### config.mk
export PLATFORM = asap7
export DESIGN_NAME = reset_sequencer_flat
export DESIGN_NICKNAME = d
export VERILOG_FILES = /design/src/rtl/reset_sequencer_if.sv /design/src/rtl/reset_sequencer.sv /design/src/flat_wrapper.sv
export SDC_FILE = /design/constraint.sdc
export NUM_CORES = 1
export LEC_CHECK = 0
export BUFFER_PORTS_ARGS = -buffer_cell BUFx2_ASAP7_75t_R
export CAP_MARGIN = 0
export CORE_MARGIN = 1.2
export CORE_UTILIZATION = 48
export CORNER = BC
export CTS_BUF_LIST = BUFx2_ASAP7_75t_R BUFx4_ASAP7_75t_R BUFx8_ASAP7_75t_R
export DETAILED_ROUTE_END_ITERATION = 7
export PLACE_DENSITY_LB_ADDON = 0.3
export SYNTH_ARGS = -nofsm -noshare
export SYNTH_HDL_FRONTEND = slang
export SYNTH_SLANG_ARGS = --single-unit
### constraint.sdc
# times in ps, capacitances in fF
create_clock -name CLK -period 340 [get_ports CLK]
set_clock_uncertainty 10 [all_clocks]
set_input_delay 68 -clock CLK [delete_from_list [all_inputs] [get_ports CLK]]
set_output_delay 68 -clock CLK [all_outputs]
set_load 0.5 [all_outputs]
### src/rtl/reset_sequencer_if.sv
`default_nettype none
// ============================================================================
// Module   : reset_sequencer_if
// Brief    : Master-reset request, stage handshakes and sequencer status.
// Revision : 1.0 - initial release
// ============================================================================
interface reset_sequencer_if #(
  parameter int NUM_STAGES = 4,
  parameter int IDX_W      = 2
);
  logic                  Master_Reset_L;
  logic [NUM_STAGES-1:0] Stage_Ready;
  logic [NUM_STAGES-1:0] Stage_Reset_L;
  logic [IDX_W-1:0]      Cur_Stage;
  logic                  Seq_Done;
  logic                  Seq_Error;

  // master: the sequencer itself; slave: the stages and status consumers
  modport master (
    input  Master_Reset_L,
    input  Stage_Ready,
    output Stage_Reset_L,
    output Cur_Stage,
    output Seq_Done,
    output Seq_Error
  );

  modport slave (
    output Master_Reset_L,
    output Stage_Ready,
    input  Stage_Reset_L,
    input  Cur_Stage,
    input  Seq_Done,
    input  Seq_Error
  );
endinterface
`default_nettype wire

### src/rtl/reset_sequencer.sv
`default_nettype none
// ============================================================================
// Module   : reset_sequencer
// Brief    : Ordered, handshaked release of per-stage resets after the master
//            reset. Macro RSTSEQ_TIMEOUT_EN enables the ready timeout/ERROR.
// Revision : 1.0 - initial release
// ============================================================================
module reset_sequencer #(
  parameter int NUM_STAGES     = 4,
  parameter int IDX_W          = 2,
  parameter int HOLD_CYCLES    = 8,
  parameter int TIMEOUT_CYCLES = 64,
  parameter int CNT_W          = 8
) (
  input  logic                     CLK,
  input  logic                     Reset,
  reset_sequencer_if.master        seq_if
);

`ifdef RSTSEQ_TIMEOUT_EN
  localparam bit C_TIMEOUT_EN = 1'b1;
`else
  localparam bit C_TIMEOUT_EN = 1'b0;
`endif

  localparam logic [1:0] ST_ASSERT  = 2'd0;
  localparam logic [1:0] ST_RELEASE = 2'd1;
  localparam logic [1:0] ST_DONE    = 2'd2;
  localparam logic [1:0] ST_ERROR   = 2'd3;

  localparam logic [CNT_W-1:0] C_HOLD_LAST    = CNT_W'(HOLD_CYCLES - 1);
  localparam logic [CNT_W-1:0] C_TIMEOUT_LAST = CNT_W'(TIMEOUT_CYCLES - 1);
  localparam logic [IDX_W-1:0] C_LAST_IDX     = IDX_W'(NUM_STAGES - 1);

  logic [1:0]            state_q, state_d;
  logic [CNT_W-1:0]      cnt_q,   cnt_d;
  logic [IDX_W-1:0]      cur_q,   cur_d;
  logic [NUM_STAGES-1:0] srl_q,   srl_d;
  logic                  done_q,  done_d;
  logic                  err_q,   err_d;

  // Stages 0..idx out of reset, everything above still held
  function automatic logic [NUM_STAGES-1:0] stage_mask(input logic [IDX_W-1:0] idx);
    logic [NUM_STAGES-1:0] m;
    for (int i = 0; i < NUM_STAGES; i++) begin
      m[i] = (i <= int'(idx));
    end
    return m;
  endfunction

  always_comb begin
    state_d = state_q;
    cnt_d   = cnt_q;
    cur_d   = cur_q;
    srl_d   = srl_q;
    done_d  = done_q;
    err_d   = err_q;
    if (!seq_if.Master_Reset_L) begin
      state_d = ST_ASSERT;
      cnt_d   = '0;
      cur_d   = '0;
      srl_d   = '0;
      done_d  = 1'b0;
      err_d   = 1'b0;
    end else begin
      case (state_q)
        ST_ASSERT: begin
          if (cnt_q == C_HOLD_LAST) begin
            state_d = ST_RELEASE;
            cnt_d   = '0;
            cur_d   = '0;
            srl_d   = stage_mask('0);
          end else begin
            cnt_d = cnt_q + CNT_W'(1);
          end
        end
        ST_RELEASE: begin
          // Ready is checked before timeout so a last-cycle ack still wins
          if (seq_if.Stage_Ready[cur_q]) begin
            if (cur_q == C_LAST_IDX) begin
              state_d = ST_DONE;
              done_d  = 1'b1;
              srl_d   = '1;
            end else begin
              cur_d = cur_q + IDX_W'(1);
              cnt_d = '0;
              srl_d = stage_mask(cur_q + IDX_W'(1));
            end
          end else if (C_TIMEOUT_EN && (cnt_q == C_TIMEOUT_LAST)) begin
            state_d = ST_ERROR;
            err_d   = 1'b1;
            done_d  = 1'b0;
            srl_d   = '0;
          end else if (C_TIMEOUT_EN) begin
            cnt_d = cnt_q + CNT_W'(1);
          end
        end
        ST_DONE, ST_ERROR: begin
          state_d = state_q;
        end
        default: begin
          state_d = ST_ASSERT;
          cnt_d   = '0;
          cur_d   = '0;
          srl_d   = '0;
          done_d  = 1'b0;
          err_d   = 1'b0;
        end
      endcase
    end
  end

  always_ff @(posedge CLK) begin
    if (Reset) begin
      state_q <= ST_ASSERT;
      cnt_q   <= '0;
      cur_q   <= '0;
      srl_q   <= '0;
      done_q  <= 1'b0;
      err_q   <= 1'b0;
    end else begin
      state_q <= state_d;
      cnt_q   <= cnt_d;
      cur_q   <= cur_d;
      srl_q   <= srl_d;
      done_q  <= done_d;
      err_q   <= err_d;
    end
  end

  assign seq_if.Stage_Reset_L = srl_q;
  assign seq_if.Cur_Stage     = cur_q;
  assign seq_if.Seq_Done      = done_q;
  assign seq_if.Seq_Error     = err_q & C_TIMEOUT_EN;

endmodule
`default_nettype wire

### src/flat_wrapper.sv
// flat-port wrapper written by rule: the top's interface ports become plain ports
module reset_sequencer_flat 
#(
  parameter int NUM_STAGES     = 4,
  parameter int IDX_W          = 2,
  parameter int HOLD_CYCLES    = 8,
  parameter int TIMEOUT_CYCLES = 64,
  parameter int CNT_W          = 8
)
  (CLK, Reset, seq_if_Master_Reset_L, seq_if_Stage_Ready, seq_if_Stage_Reset_L, seq_if_Cur_Stage, seq_if_Seq_Done, seq_if_Seq_Error);
  reset_sequencer_if #(.NUM_STAGES(NUM_STAGES), .IDX_W(IDX_W)) seq_if_i ();
  input  logic CLK;
  input  logic Reset;
  input wire logic [$bits(seq_if_i.Master_Reset_L)-1:0] seq_if_Master_Reset_L;
  input wire logic [$bits(seq_if_i.Stage_Ready)-1:0] seq_if_Stage_Ready;
  output wire logic [$bits(seq_if_i.Stage_Reset_L)-1:0] seq_if_Stage_Reset_L;
  output wire logic [$bits(seq_if_i.Cur_Stage)-1:0] seq_if_Cur_Stage;
  output wire logic [$bits(seq_if_i.Seq_Done)-1:0] seq_if_Seq_Done;
  output wire logic [$bits(seq_if_i.Seq_Error)-1:0] seq_if_Seq_Error;
  assign seq_if_i.Master_Reset_L = seq_if_Master_Reset_L;
  assign seq_if_i.Stage_Ready = seq_if_Stage_Ready;
  assign seq_if_Stage_Reset_L = seq_if_i.Stage_Reset_L;
  assign seq_if_Cur_Stage = seq_if_i.Cur_Stage;
  assign seq_if_Seq_Done = seq_if_i.Seq_Done;
  assign seq_if_Seq_Error = seq_if_i.Seq_Error;
  reset_sequencer #(.NUM_STAGES(NUM_STAGES), .IDX_W(IDX_W), .HOLD_CYCLES(HOLD_CYCLES), .TIMEOUT_CYCLES(TIMEOUT_CYCLES), .CNT_W(CNT_W)) u_core (.CLK(CLK), .Reset(Reset), .seq_if(seq_if_i));
endmodule
# Word level (Yosys, flattened, before mapping)
# Cells that the tools add are included.
totals:
  ramBits: 0
  n_memories: 0
  mem_bits_ro: 0
  latchBits: 0
  ff_bits: 17
op_classes:
  reduce_logical: 9
  magnitude_cmp: 4
  eq_ne: 9
  muxes: 18
  div: 0
  multipliers: 0
  bitwise_logic: 2
  add_sub_neg: 2
  shift: 0
op_table:
  columns: ["cell", "n"]
  rows:
  - ["two-way mux 8 bit", 3]
  - ["one-hot mux 8 bit (2 select lines)", 1]
  - ["two-way mux 2 bit", 6]
  - ["two-way mux 4 bit", 3]
  - ["AND reduction 3 bit", 3]
  - ["adder 8 x 1 -> 8 bit, second input constant", 1]
  - ["equality test 8 x 3 -> 1 bit, second input constant", 1]
  - ["one-hot mux 2 bit (2 select lines)", 2]
  - ["one-hot mux 4 bit (2 select lines)", 1]
  - ["AND reduction 4 bit", 2]
  - ["equality test 2 bit, second input constant", 3]
  - ["!= test 2 x 1 -> 1 bit, second input constant", 3]
  - ["less-or-equal comparator 2 bit, first input constant", 2]
  - ["OR reduction 2 bit", 2]
  - ["< comparator 2 x 3 -> 1 bit, second input constant", 1]
  - ["adder 2 x 1 -> 2 bit, second input constant", 1]
  - ["binary-select mux 1 bit (select 2 bit)", 1]
  - ["equality test 2 x 1 -> 1 bit, second input constant", 1]
  - ["less-or-equal comparator 1 x 2 -> 1 bit, first input constant", 1]
  - ["zero test 2 bit", 1]
  - ["!= test 2 bit, second input constant", 1]
  - ["NOT 1 bit", 2]
  - ["nonzero test 2 bit", 1]
  - ["two-way mux 1 bit", 1]

# Longest topological paths before layout
# Gate-level depths: netlist (run 1).
logic_depth:
  depth_word: 5
  depth_mapped: 7
  mapped_depth_nobuf: 5

# Least setup slack after synthesis (run 1)
# Ideal clock, no wire load.
synth_timing:
  path_type: "input -> register"
  startpoint: "in seq_if_Stage_Ready[2]"
  endpoint: "reg u_core.srl_q[2] (netlist: u_core.seq_if.Stage_Reset_L[2])"
  n_path_buf: 1
  stages: 6
  t_arrival_ps: 168.8
  slack_ps: 146.0
  path_cell_list: "AND2x2 AO21x1 AO32x1 BUFx3 AND5x1 AO21x1"
synth_between:
  elab_chain_len: 4
synth_rtl:
  columns: ["item", "line_no", "rtl"]
  rows:
  - ["start, declared", "flat_wrapper.sv:15", "input wire logic [$bits(seq_if_i.Stage_Ready)-1:0] seq_if_Stage_Ready;"]
  - ["binary-select mux 1 bit (select 2 bit)", "reset_sequencer.sv:79", "if (seq_if.Stage_Ready[cur_q]) begin"]
  - ["two-way mux 1 bit (not written as such)", "reset_sequencer.sv:79", null]
  - ["!= test 2 x 1 -> 1 bit (no source line)", null, null]
  - ["AND reduction 3 bit (no source line)", null, null]
  - ["end signal, assigned", "reset_sequencer.sv:125", "srl_q <= srl_d;"]
  - ["end, declared", "reset_sequencer.sv:38", "logic [NUM_STAGES-1:0] srl_q, srl_d;"]
# Every way passes these cells. The select of a mux whose other input is x is not followed.
# A chain may end at the register's enable or synchronous reset.

# Worst setup path in the final report (run 1)
layout_timing:
  startpoint: "reg u_core.cur_q[0] (netlist: u_core.seq_if.Cur_Stage[0])"
  endpoint: "out seq_if_Cur_Stage[0]"
layout_lines:
  columns: ["item", "line_no", "rtl"]
  rows:
  - ["start, declared", "reset_sequencer.sv:37", "logic [IDX_W-1:0] cur_q, cur_d;"]
  - ["start signal, assigned", "reset_sequencer.sv:124", "cur_q <= cur_d;"]
  - ["end, declared", "flat_wrapper.sv:17", "output wire logic [$bits(seq_if_i.Cur_Stage)-1:0] seq_if_Cur_Stage;"]
# No word-level cell between the ends.

==> run metrics, run 1 <==
most frequent cells in the layout=17 x BUFx2, 17 x DFFHQNx1, 12 x INVx1; worst skew pair latency=33 ps; final wirelength=220 um; Starting Density=0.525; 1st-pass router iterations=2; vias in the first global route=slightly above 900; global-route wire length before repair=approximately 380 um; fraction of layout cells with a size suffix above 1=0.380; # IOs=15; Avg Inst Size Synth=0.121 um^2; M3 Wirelength=103 um; Slowest-stage cell, CP=DFFHQNx1; cell family with most CP delay=flip-flops; Power Density=8070 nW/um^2; synthesized area=13.2 um^2; Setup CP Type=flop to output pin; Max Transition Viols Final=0; M2 WL=approximately 90 um; CP max stage delay=~57 ps; Clock Sinks=17; RSZ-0062 raised after global routing=no; clock power share=0.327; minimum clock period=203 ps; hpwl dp=approximately 170 um; Buf/Inv on CP=2; row cnt=18; crit path launch type=flop; DIE HEIGHT=7.65 um; GP Congestion=0.481; CTS tree=done; Design Power=0.122 mW; Leakage=9.86 nW; cell internal pwr=around 0.094 mW; CP max FO=8; core area=25.2 um^2; GR Overflow Total=0; switching power=approximately 0.028 mW; final setup vio count=0; Final Net Count=~130; FF-to-FF path depth=5; max-cap violation count=0; DR WL M4=15 um; antenna viol nets, final=0; WP data required=between 200 and 300 ps; Buffers on Ports=13; switching share of total power=0.230; # diodes=0; via count=976; Seq cells post-synth=17; status=completed; cts hold-fix bufs=0; Num CTS Buffers=3; Syn. warnings=1; Critical Path Stages=2; Clock Root Buffer=BUFx2; R2R Path End=u_core.cnt_q[7]$_SDFFE_PP0P_; reg2reg setup slack=140 ps; GRT Overall Usage=0.0497; distinct cell type count after synthesis=25; Max Fclk=4930 MHz; Critical R2R Launch=u_core.cnt_q[0]$_SDFFE_PP0P_; Post-CTS Setup Bufs=0; Max transition margin=0.780; post-synth net total=116; Worst-path clk slew=about 21 ps; Clock H-tree levels=1; Critical Path Source=u_core.seq_if.Cur_Stage[0]$_SDFFE_PP0P_; Max Root-Sink Buffers=2; Fin Setup TNS=0 ps; combinational fraction of design power=0.051; top sig layer=M5; number of remaining DRC errors=0; crit path to=seq_if_Cur_Stage[0]; Final Cycle Share=0.596; vias per inst=between 6 and 7; number of DRC markers in iteration 0=34; largest net degree at the start of global routing=12; Reg power frac=0.623; post-CTS sizing=0; Gate Count Post-Synth=109; cell area after layout=around 15 um^2; drt wl/cell=1.40 um; slew of the pin with the lowest slew margin=70.3 ps; Critical Path, Cell by Cell=INVx2 -> BUFx2; Die W=7.65 um; Peak VDD IR=3.22 mV; post-synthesis sequential area ratio=0.374; full die area=58.5 um^2; number of hold violations in the final report=0; placed instance area=14.8 um^2; Layout area overhead=14.3%; CP arrival=about 120 ps; CP Capture Type=output pin; Worst Hold Class=flop to flop
flip-flops by register name, indices dropped and copies added, names as in the netlist:
register	flops
u_core.seq_if.Cur_Stage	2
u_core.cnt_q	8
u_core.seq_if.Stage_Reset_L	4
u_core.seq_if.Seq_Done	1
u_core.state_q	2
per-stage QoR:
step	util	std cells	hold slack, ps	worst slack (ps)
after floorplan	-	109	25.4	146
after global placement	0.589	153	26.3	132
after detailed placement	0.589	153	26.4	130
after CTS	0.601	157	26.8	138
after global routing	0.601	157	29.3	133
final	0.601	157	26.4	137
power by group through the flow:
stage               Clock, mW  Sequential, mW  Combinational, mW
detailed placement          0          0.0791            0.00619
global route           0.0425          0.0761            0.00656
floorplan                   0          0.0790            0.00454
global placement            0          0.0791            0.00610
finish                 0.0399          0.0760            0.00619
CTS                    0.0403          0.0760            0.00622
routing by layer:
layer,global-route usage,up-vias
M2,0.112,515
M3,0.0929,52
M7,0,-
M1,-,396
M5,0.0253,0
M4,0.0134,13
M6,0,0
worst reg2reg max path, delay by kind of cell, from the launching register on:
family           cells  stage delay, ps
AO/OA/AOI/OAI        2              26
flip-flops           1              54
AND/OR/NAND/NOR      3             102
synthesized netlist by cell type:
cell type	instances	area, um^2
OR2x2	2	0.175
OA21x2	6	0.612
OA211x2	6	0.700
AOI21x1	5	0.583
AND3x1	6	0.525
DFFHQNx1	17	4.96
OR3x1	2	0.175
NOR2x1	4	0.350
NAND2x1	7	0.612
OR3x2	1	0.102
AOI211x1	1	0.175
BUFx3	2	0.175
AO32x1	1	0.117
INVx2	2	0.117
AND4x1	1	0.102
OAI21x1	5	0.583
INVx1	12	0.525
AND2x2	9	0.787
OR4x1	2	0.204
OR4x2	1	0.117
OR3x4	2	0.262
TIELOx1	1	0.0437
AND5x1	2	0.233
BUFx2	3	0.219
AO21x1	9	0.787
kinds of logic after synthesis:
| group | Yosys count | share of synthesized area |
|---|---|---|
| AND/OR/NAND/NOR | 39 | 0.275 |
| other | 1 | 0.00330 |
| flip-flops | 17 | 0.374 |
| AO/OA/AOI/OAI | 33 | 0.269 |
| buffers and inverters | 19 | 0.0782 |
final cells by class:
| cell class | count | area [um^2] |
|---|---|---|
| tap | 36 | 1.05 |
| sequential | 17 | 4.96 |
| clock buffer | 4 | 0.292 |
| tie | 1 | 0.0437 |
| multi-input combinational | 72 | 7.20 |
| fill | 130 | 10.1 |
| timing repair buffer | 13 | 0.948 |
| inverter | 14 | 0.642 |
how the worst min path moves through the flow:
stage                                                           start                                          end  slack [ps]  cells past startpoint
final                     u_core.seq_if.Stage_Reset_L[0]$_SDFFE_PP0P_  u_core.seq_if.Stage_Reset_L[0]$_SDFFE_PP0P_          26                      1
after global routing      u_core.seq_if.Stage_Reset_L[0]$_SDFFE_PP0P_  u_core.seq_if.Stage_Reset_L[0]$_SDFFE_PP0P_          29                      1
after CTS                 u_core.seq_if.Stage_Reset_L[0]$_SDFFE_PP0P_  u_core.seq_if.Stage_Reset_L[0]$_SDFFE_PP0P_          27                      1
after detailed placement  u_core.seq_if.Stage_Reset_L[0]$_SDFFE_PP0P_  u_core.seq_if.Stage_Reset_L[0]$_SDFFE_PP0P_          26                      1
after global placement            u_core.seq_if.Seq_Done$_SDFFE_PP0P_          u_core.seq_if.Seq_Done$_SDFFE_PP0P_          26                      1
after floorplan                   u_core.seq_if.Seq_Done$_SDFFE_PP0P_          u_core.seq_if.Seq_Done$_SDFFE_PP0P_          25                      1
Power figures use the tool's default switching activity.
==> run 2: changes to the inputs <==
==> constraint.sdc (replaced) <==
# times in ps, capacitances in fF
create_clock -name CLK -period 177 [get_ports CLK]
set_clock_uncertainty 10 [all_clocks]
set_input_delay 35.4 -clock CLK [delete_from_list [all_inputs] [get_ports CLK]]
set_output_delay 35.4 -clock CLK [all_outputs]
set_load 0.5 [all_outputs]
==> run 2 against run 1 <==
  * The flow now finishes with violations (setup timing)
  * Sequential power rose by 92%
  * Power increased by 93%
  * Critical path depth increased by 3
  * Critical path type is now flop to flop
  * Wire length grew 12%
  * Largest power group unchanged
==> run metrics, run 2 (synthesized netlist as in run 1, its figures left out) <==
antenna viol nets, final=0 (unchanged); R2R Path End=u_core.cnt_q[7]$_SDFFE_PP0P_; WP data required=189 ps (-73 ps); Multi-input gate area=7.33 um^2 (+1.8%); CP arrival=196 ps (+71 ps); post-route worst setup slack=-6.61 ps (-144 ps); worst skew pair latency=34 ps (about the same); vias per inst=5.73 (-7.8%); GP Congestion=0.466 (-3.1%); CP max FO=4 (-4); Buffers on Ports=13 (unchanged); status=finished with violations; Starting Density=0.525 (unchanged); # fillers=132 (+1.5%); # IOs=15 (unchanged); global-route wire length before repair=404 um (+6.9%); Final Net Count=154 (+19%); worst hold start=seq_if_Master_Reset_L; DIE HEIGHT=7.65 um (unchanged); final setup vio count=3 (+3); 1st-pass router iterations=3 (+1); most common cell after layout, fill and taps aside=BUFx3; Peak VDD IR=6.51 mV (+100%); Setup CP Type=flop to flop; Worst Hold Depth=3 (+2); Die W=7.65 um (unchanged); number of remaining DRC errors=0 (unchanged); Non-Filler Instances=182 (+16%); Setup WS pre-CTS=-7.29 ps (-137 ps); number of flip-flops in the largest register=8 (unchanged); failing checks=setup timing; GRT Overall Usage=0.0534 (+0.00366); fraction of layout cells with a size suffix above 1=0.527 (+0.147); number of DRC markers in iteration 0=23 (-32%); # diodes=0 (unchanged); DR WL M4=15 um (unchanged); Critical R2R Launch=u_core.cnt_q[0]$_SDFFE_PP0P_; placed cells=176 (+15%); sequential cell area=4.99 um^2 (+0.59%); cts hold-fix bufs=0 (unchanged); vias in the first global route=1018 (+12%); register with the most flip-flops=u_core.cnt_q; Worst Hold Class=primary input to flop; largest net degree at the start of global routing=12 (unchanged); core area=25.2 um^2 (unchanged); slew of the pin with the lowest slew margin=67.7 ps (-2.54 ps); M3 Wirelength=122 um (+18%); Max Fclk=5450 MHz; Hold WS=14.9 ps (-11.5 ps); most frequent cells in the layout=25 x BUFx3, 16 x BUFx2, 15 x DFFHQNx1; Clock Sinks=17 (unchanged); Max Root-Sink Buffers=2 (unchanged); Leakage=13.5 nW (+37%); CTS tree=done; Critical Path Source=u_core.cnt_q[0]$_SDFFE_PP0P_; full die area=58.5 um^2 (unchanged); max-cap violation count=0 (unchanged); FF-to-FF path depth=5 (unchanged); hpwl dp=194 um (+15%); crit path launch type=flop; Power Density=13500 nW/um^2 (+67%); Core Util, Final=0.694 (+0.0932); Final Cycle Share=1.04; Clock H-tree levels=1 (unchanged); final wirelength=247 um (+12%); Max Transition Viols Final=0 (unchanged); Worst-path clk slew=24 ps (+3 ps); RSZ-0062 raised after global routing=yes; Design Power=0.236 mW (+93%); reg2reg setup slack=-7 ps (-146 ps); Max transition margin=0.788 (+0.00793); minimum clock period=about 180 ps; row cnt=18 (unchanged); Clock Root Buffer=BUFx2; CP Capture Type=flop; Num CTS Buffers=3 (unchanged); via count=1043 (+6.9%); GR Overflow Total=0 (unchanged); Layout area overhead=32.0%; drt wl/cell=1.36 um (-3.1%); worst hold endpoint=u_core.seq_if.Stage_Reset_L[2]$_SDFFE_PP0P_; number of hold violations in the final report=0 (unchanged); M2 WL=100 um (+11%)
## run 2: cell count changes in the layout (fill, tap and decap cells not counted), sizes merged
cell	previous run	this run
INV	14	15
BUF	17	41
## run 2: worst max-delay path by stage
stage,end,slack (ps),cells past startpoint
after floorplan,u_core.cnt_q[7]$_SDFFE_PP0P_,-10,5
after global placement,u_core.seq_if.Stage_Reset_L[2]$_SDFFE_PP0P_,-3,5
after detailed placement,u_core.seq_if.Stage_Reset_L[2]$_SDFFE_PP0P_,-7,5
after CTS,u_core.cnt_q[7]$_SDFFE_PP0P_,-6,5
after global routing,u_core.cnt_q[7]$_SDFFE_PP0P_,-11,5
final,u_core.cnt_q[7]$_SDFFE_PP0P_,-7,5
## run 2: area by class of cell
class | instances | area share
well taps | 36 | 0.0601
flip-flops and latches | 17 | 0.285
clock inverters | 1 | 0.00334
multi-input cells | 72 | 0.420
tie cells | 1 | 0.00250
clock buffers | 3 | 0.0125
repair buffers | 38 | 0.179
inverters | 14 | 0.0375
## run 2: repair_timing
item	CTS	global route
gates resized for setup	1	3
pin swaps	3	5
setup buffers	1	1
setup endpoints to repair	5	8
endpoints found under the hold margin	0	0
## run 2: critical path, stage by stage, from the launching register on
cell      delay, ps
DFFHQNx2         49
OR4x2            33
OR3x2            30
OR4x1            24
AO21x1           17
AOI21x1           8
## run 2: stage by stage
| stage | area, um^2 | setup TNS, ps |
|---|---|---|
| 3_5_place_dp | 16.9 | -28.9 |
| 2_1_floorplan | 13.3 | -14.5 |
| 3_3_place_gp | 16.9 | -6.71 |
| 6_report | 17.5 | -8.71 |
| 5_1_grt | 17.5 | -26.1 |
| 4_1_cts | 17.3 | -6.23 |
## run 2: metal layers
metal | up-vias | share of wire | global-route usage
M4 | 12 | 0.061 | 0.0141
M1 | 446 | - | -
M3 | 46 | 0.49 | 0.111
M5 | 0 | 0.036 | 0.0195
M6 | 0 | 0 | 0
M2 | 539 | 0.40 | 0.114
M7 | - | 0 | 0
## run 2: where the power goes
| group | switching, mW | internal [mW] |
|---|---|---|
| registers | 0.000830 | 0.145 |
| logic | 0.00749 | 0.00798 |
| clock network | 0.0501 | 0.0250 |
| total | 0.0584 | 0.178 |
==> run 3: changes to the inputs <==
--- a/config.mk
+++ b/config.mk
@@ -7,12 +7,11 @@
 export LEC_CHECK = 0
 export BUFFER_PORTS_ARGS = -buffer_cell BUFx2_ASAP7_75t_R
 export CAP_MARGIN = 0
-export CORE_MARGIN = 1.2
+export CORE_MARGIN = 1.5
 export CORE_UTILIZATION = 48
 export CORNER = BC
-export CTS_BUF_LIST = BUFx2_ASAP7_75t_R BUFx4_ASAP7_75t_R BUFx8_ASAP7_75t_R
 export DETAILED_ROUTE_END_ITERATION = 7
-export PLACE_DENSITY_LB_ADDON = 0.3
+export PLACE_DENSITY = 0.73
 export SYNTH_ARGS = -nofsm -noshare
 export SYNTH_HDL_FRONTEND = slang
 export SYNTH_SLANG_ARGS = --single-unit
==> run 3 against run 2 <==
  * The flow now finishes without violations
  * Wire length is 4.9% higher
  * Sequential share of layout area is 0.12 points higher
  * First-iteration DRC count grew to 2.5 times the previous value
  * Utilization is 4.6 points lower
  * Power is 0.13% higher
  * Global-route usage is 0.50 points lower
  * Clock-buffer cell count is 1 higher
  * Die area is 16% higher
  * Hold slack better by 2.0 ps
  * Critical path depth stayed put
  * Largest cell class unchanged
==> run metrics, run 3 (synthesized netlist as in run 1, its figures left out) <==
status=completed; crit path to=u_core.seq_if.Stage_Reset_L[3]$_SDFFE_PP0P_; # diodes=0 (unchanged); final setup vio count=0 (-3); hpwl dp=206 um (+6.2%); Max transition margin=0.794 (+0.00564); Critical Path, Cell by Cell=AND2x2 -> AO21x1 -> AO32x2 -> OR3x1 -> AOI21x1; Worst Hold Class=primary input to flop; number of hold violations in the final report=0 (unchanged); final wirelength=259 um (+4.9%); number of DRC markers in iteration 0=58 (+150%); most common cell after layout, fill and taps aside=BUFx3; Max Root-Sink Buffers=2 (unchanged); Setup CP Type=flop to flop; busiest grt layer=M2; crit path launch type=flop; Critical Path Source=u_core.seq_if.Cur_Stage[0]$_SDFFE_PP0P_; combinational fraction of design power=0.062 (-0.004); drt wl/cell=1.43 um (+5.4%); Clock H-tree levels=1 (unchanged); Critical R2R Launch=u_core.seq_if.Cur_Stage[0]$_SDFFE_PP0P_; Layout area overhead=31.5%; CP max stage delay=47 ps (-2 ps); Power Density=13600 nW/um^2 (+0.55%); Critical Path Stages=5 (unchanged); Clock Sinks=17 (unchanged); placed cells=176 (unchanged); max-cap violation count=0 (unchanged); global-route wire length before repair=430 um (+6.4%); vias in the first global route=1031 (+1.3%); Starting Density=0.493 (-0.0328); CP max FO=7 (+3); Die W=8.25 um (+7.8%); core area=26.9 um^2 (+6.7%); post-route worst setup slack=1.18 ps (+7.80 ps); Reg power frac=0.615 (about the same); row cnt=19 (+1); M4 Use GR=0.0182 (+0.00405); largest net degree at the start of global routing=12 (unchanged); M3 GRT Util=0.0948 (-0.0163); Design Power=0.236 mW (+0.13%); cell internal pwr=0.182 mW (+2.6%); full die area=68.1 um^2 (+16%); reg2reg setup slack=1 ps (+8 ps); FF-to-FF path depth=5 (unchanged); CP arrival=189 ps (-7 ps); Num CTS Buffers=3 (unchanged); cts hold-fix bufs=0 (unchanged); antenna viol nets, final=0 (unchanged); Peak VDD IR=7.23 mV (+11%); GR Overflow Total=0 (unchanged); clock power share=0.323 (+0.005); Final Cycle Share=0.993 (-0.0440); Slowest-stage cell, CP=DFFHQNx1; most frequent cells in the layout=21 x BUFx3, 17 x BUFx2, 15 x DFFHQNx1; GRT Overall Usage=0.0484 (-0.00504); Core Util, Final=0.648 (-0.0460); fraction of layout cells with a size suffix above 1=0.524 (-0.00292); Worst-path clk slew=22 ps (-3 ps); Setup WS pre-CTS=-4.14 ps (+3.15 ps); Non-Filler Instances=181 (-0.55%); GP Congestion=0.503 (+7.9%); switching share of total power=0.229 (-0.0187); Buffers on Ports=13 (unchanged); number of remaining DRC errors=0 (unchanged); placed instance area=16.8 um^2 (-0.35%); DIE HEIGHT=8.25 um (+7.8%); Hold WS=16.9 ps (+2.03 ps); Max Fclk=5690 MHz (+4.4%); R2R Path End=u_core.seq_if.Stage_Reset_L[3]$_SDFFE_PP0P_; Final Net Count=151 (-1.9%); Buf/Inv on CP=0 (unchanged); worst skew pair latency=33 ps (about the same); Max Transition Viols Final=0 (unchanged); vias per inst=5.91 (+3.2%); Fin Setup TNS=0 ps (+8.71 ps); 1st-pass router iterations=2 (-1); register with the most flip-flops=u_core.cnt_q; Clock Root Buffer=BUFx2; number of flip-flops in the largest register=8 (unchanged); switching power=0.0541 mW (-7.4%); routing usage on M2=0.108 (-0.00518); Worst Hold Depth=3 (unchanged); # IOs=15 (unchanged); CTS tree=done; CP Capture Type=flop; via count=1070 (+2.6%); RSZ-0062 raised after global routing=yes; slew of the pin with the lowest slew margin=65.9 ps (-1.81 ps); WP data required=190 ps (about the same); cell family with most CP delay=compound AO/OA/AOI/OAI gates; minimum clock period=176 ps (-7.80 ps); Leakage=13.2 nW (-2.2%); cell area after layout=17.4 um^2 (-0.42%)
run 3: worst min-delay path by stage:
stage | startpoint | end
after floorplan | u_core.seq_if.Seq_Done$_SDFFE_PP0P_ | u_core.seq_if.Seq_Done$_SDFFE_PP0P_
after global placement | u_core.seq_if.Stage_Reset_L[0]$_SDFFE_PP0P_ | u_core.seq_if.Stage_Reset_L[0]$_SDFFE_PP0P_
after detailed placement | u_core.seq_if.Seq_Done$_SDFFE_PP0P_ | u_core.seq_if.Seq_Done$_SDFFE_PP0P_
after CTS | seq_if_Master_Reset_L | u_core.seq_if.Stage_Reset_L[2]$_SDFFE_PP0P_
after global routing | seq_if_Master_Reset_L | u_core.seq_if.Stage_Reset_L[2]$_SDFFE_PP0P_
final | seq_if_Master_Reset_L | u_core.seq_if.Stage_Reset_L[2]$_SDFFE_PP0P_
run 3: power by group through the flow:
stage | clock network (mW) | registers [mW] | logic, mW
detailed placement | 0 | 0.151 | 0.0146
global route | 0.0808 | 0.145 | 0.0155
CTS | 0.0781 | 0.145 | 0.0147
global placement | 0 | 0.151 | 0.0145
finish | 0.0763 | 0.145 | 0.0147
floorplan | 0 | 0.152 | 0.00873
run 3: area by class of cell:
cell class                 count  area, um^2
fill                         162        9.46
multi-input combinational     72        7.39
sequential                    17        4.99
timing repair buffer          35        2.93
tap                           38        1.11
inverter                      14       0.656
clock buffer                   4       0.292
tie                            1      0.0437
run 3: what timing repair did:
action	in CTS	in global routing
resized for setup	2	3
setup endpoints to repair	4	3
setup buffers	1	0
pin swaps	1	4
run 3: layer usage:
layer	wire [um]	vias to the layer above
M7	0	-
M6	0	0
M5	9	0
M4	19	10
M3	124	51
M2	106	569
M1	-	440
run 3: tightest hold or removal path, stage by stage:
cell and delay (ps):
BUFx2 12, AND3x1 12, AO21x1 13
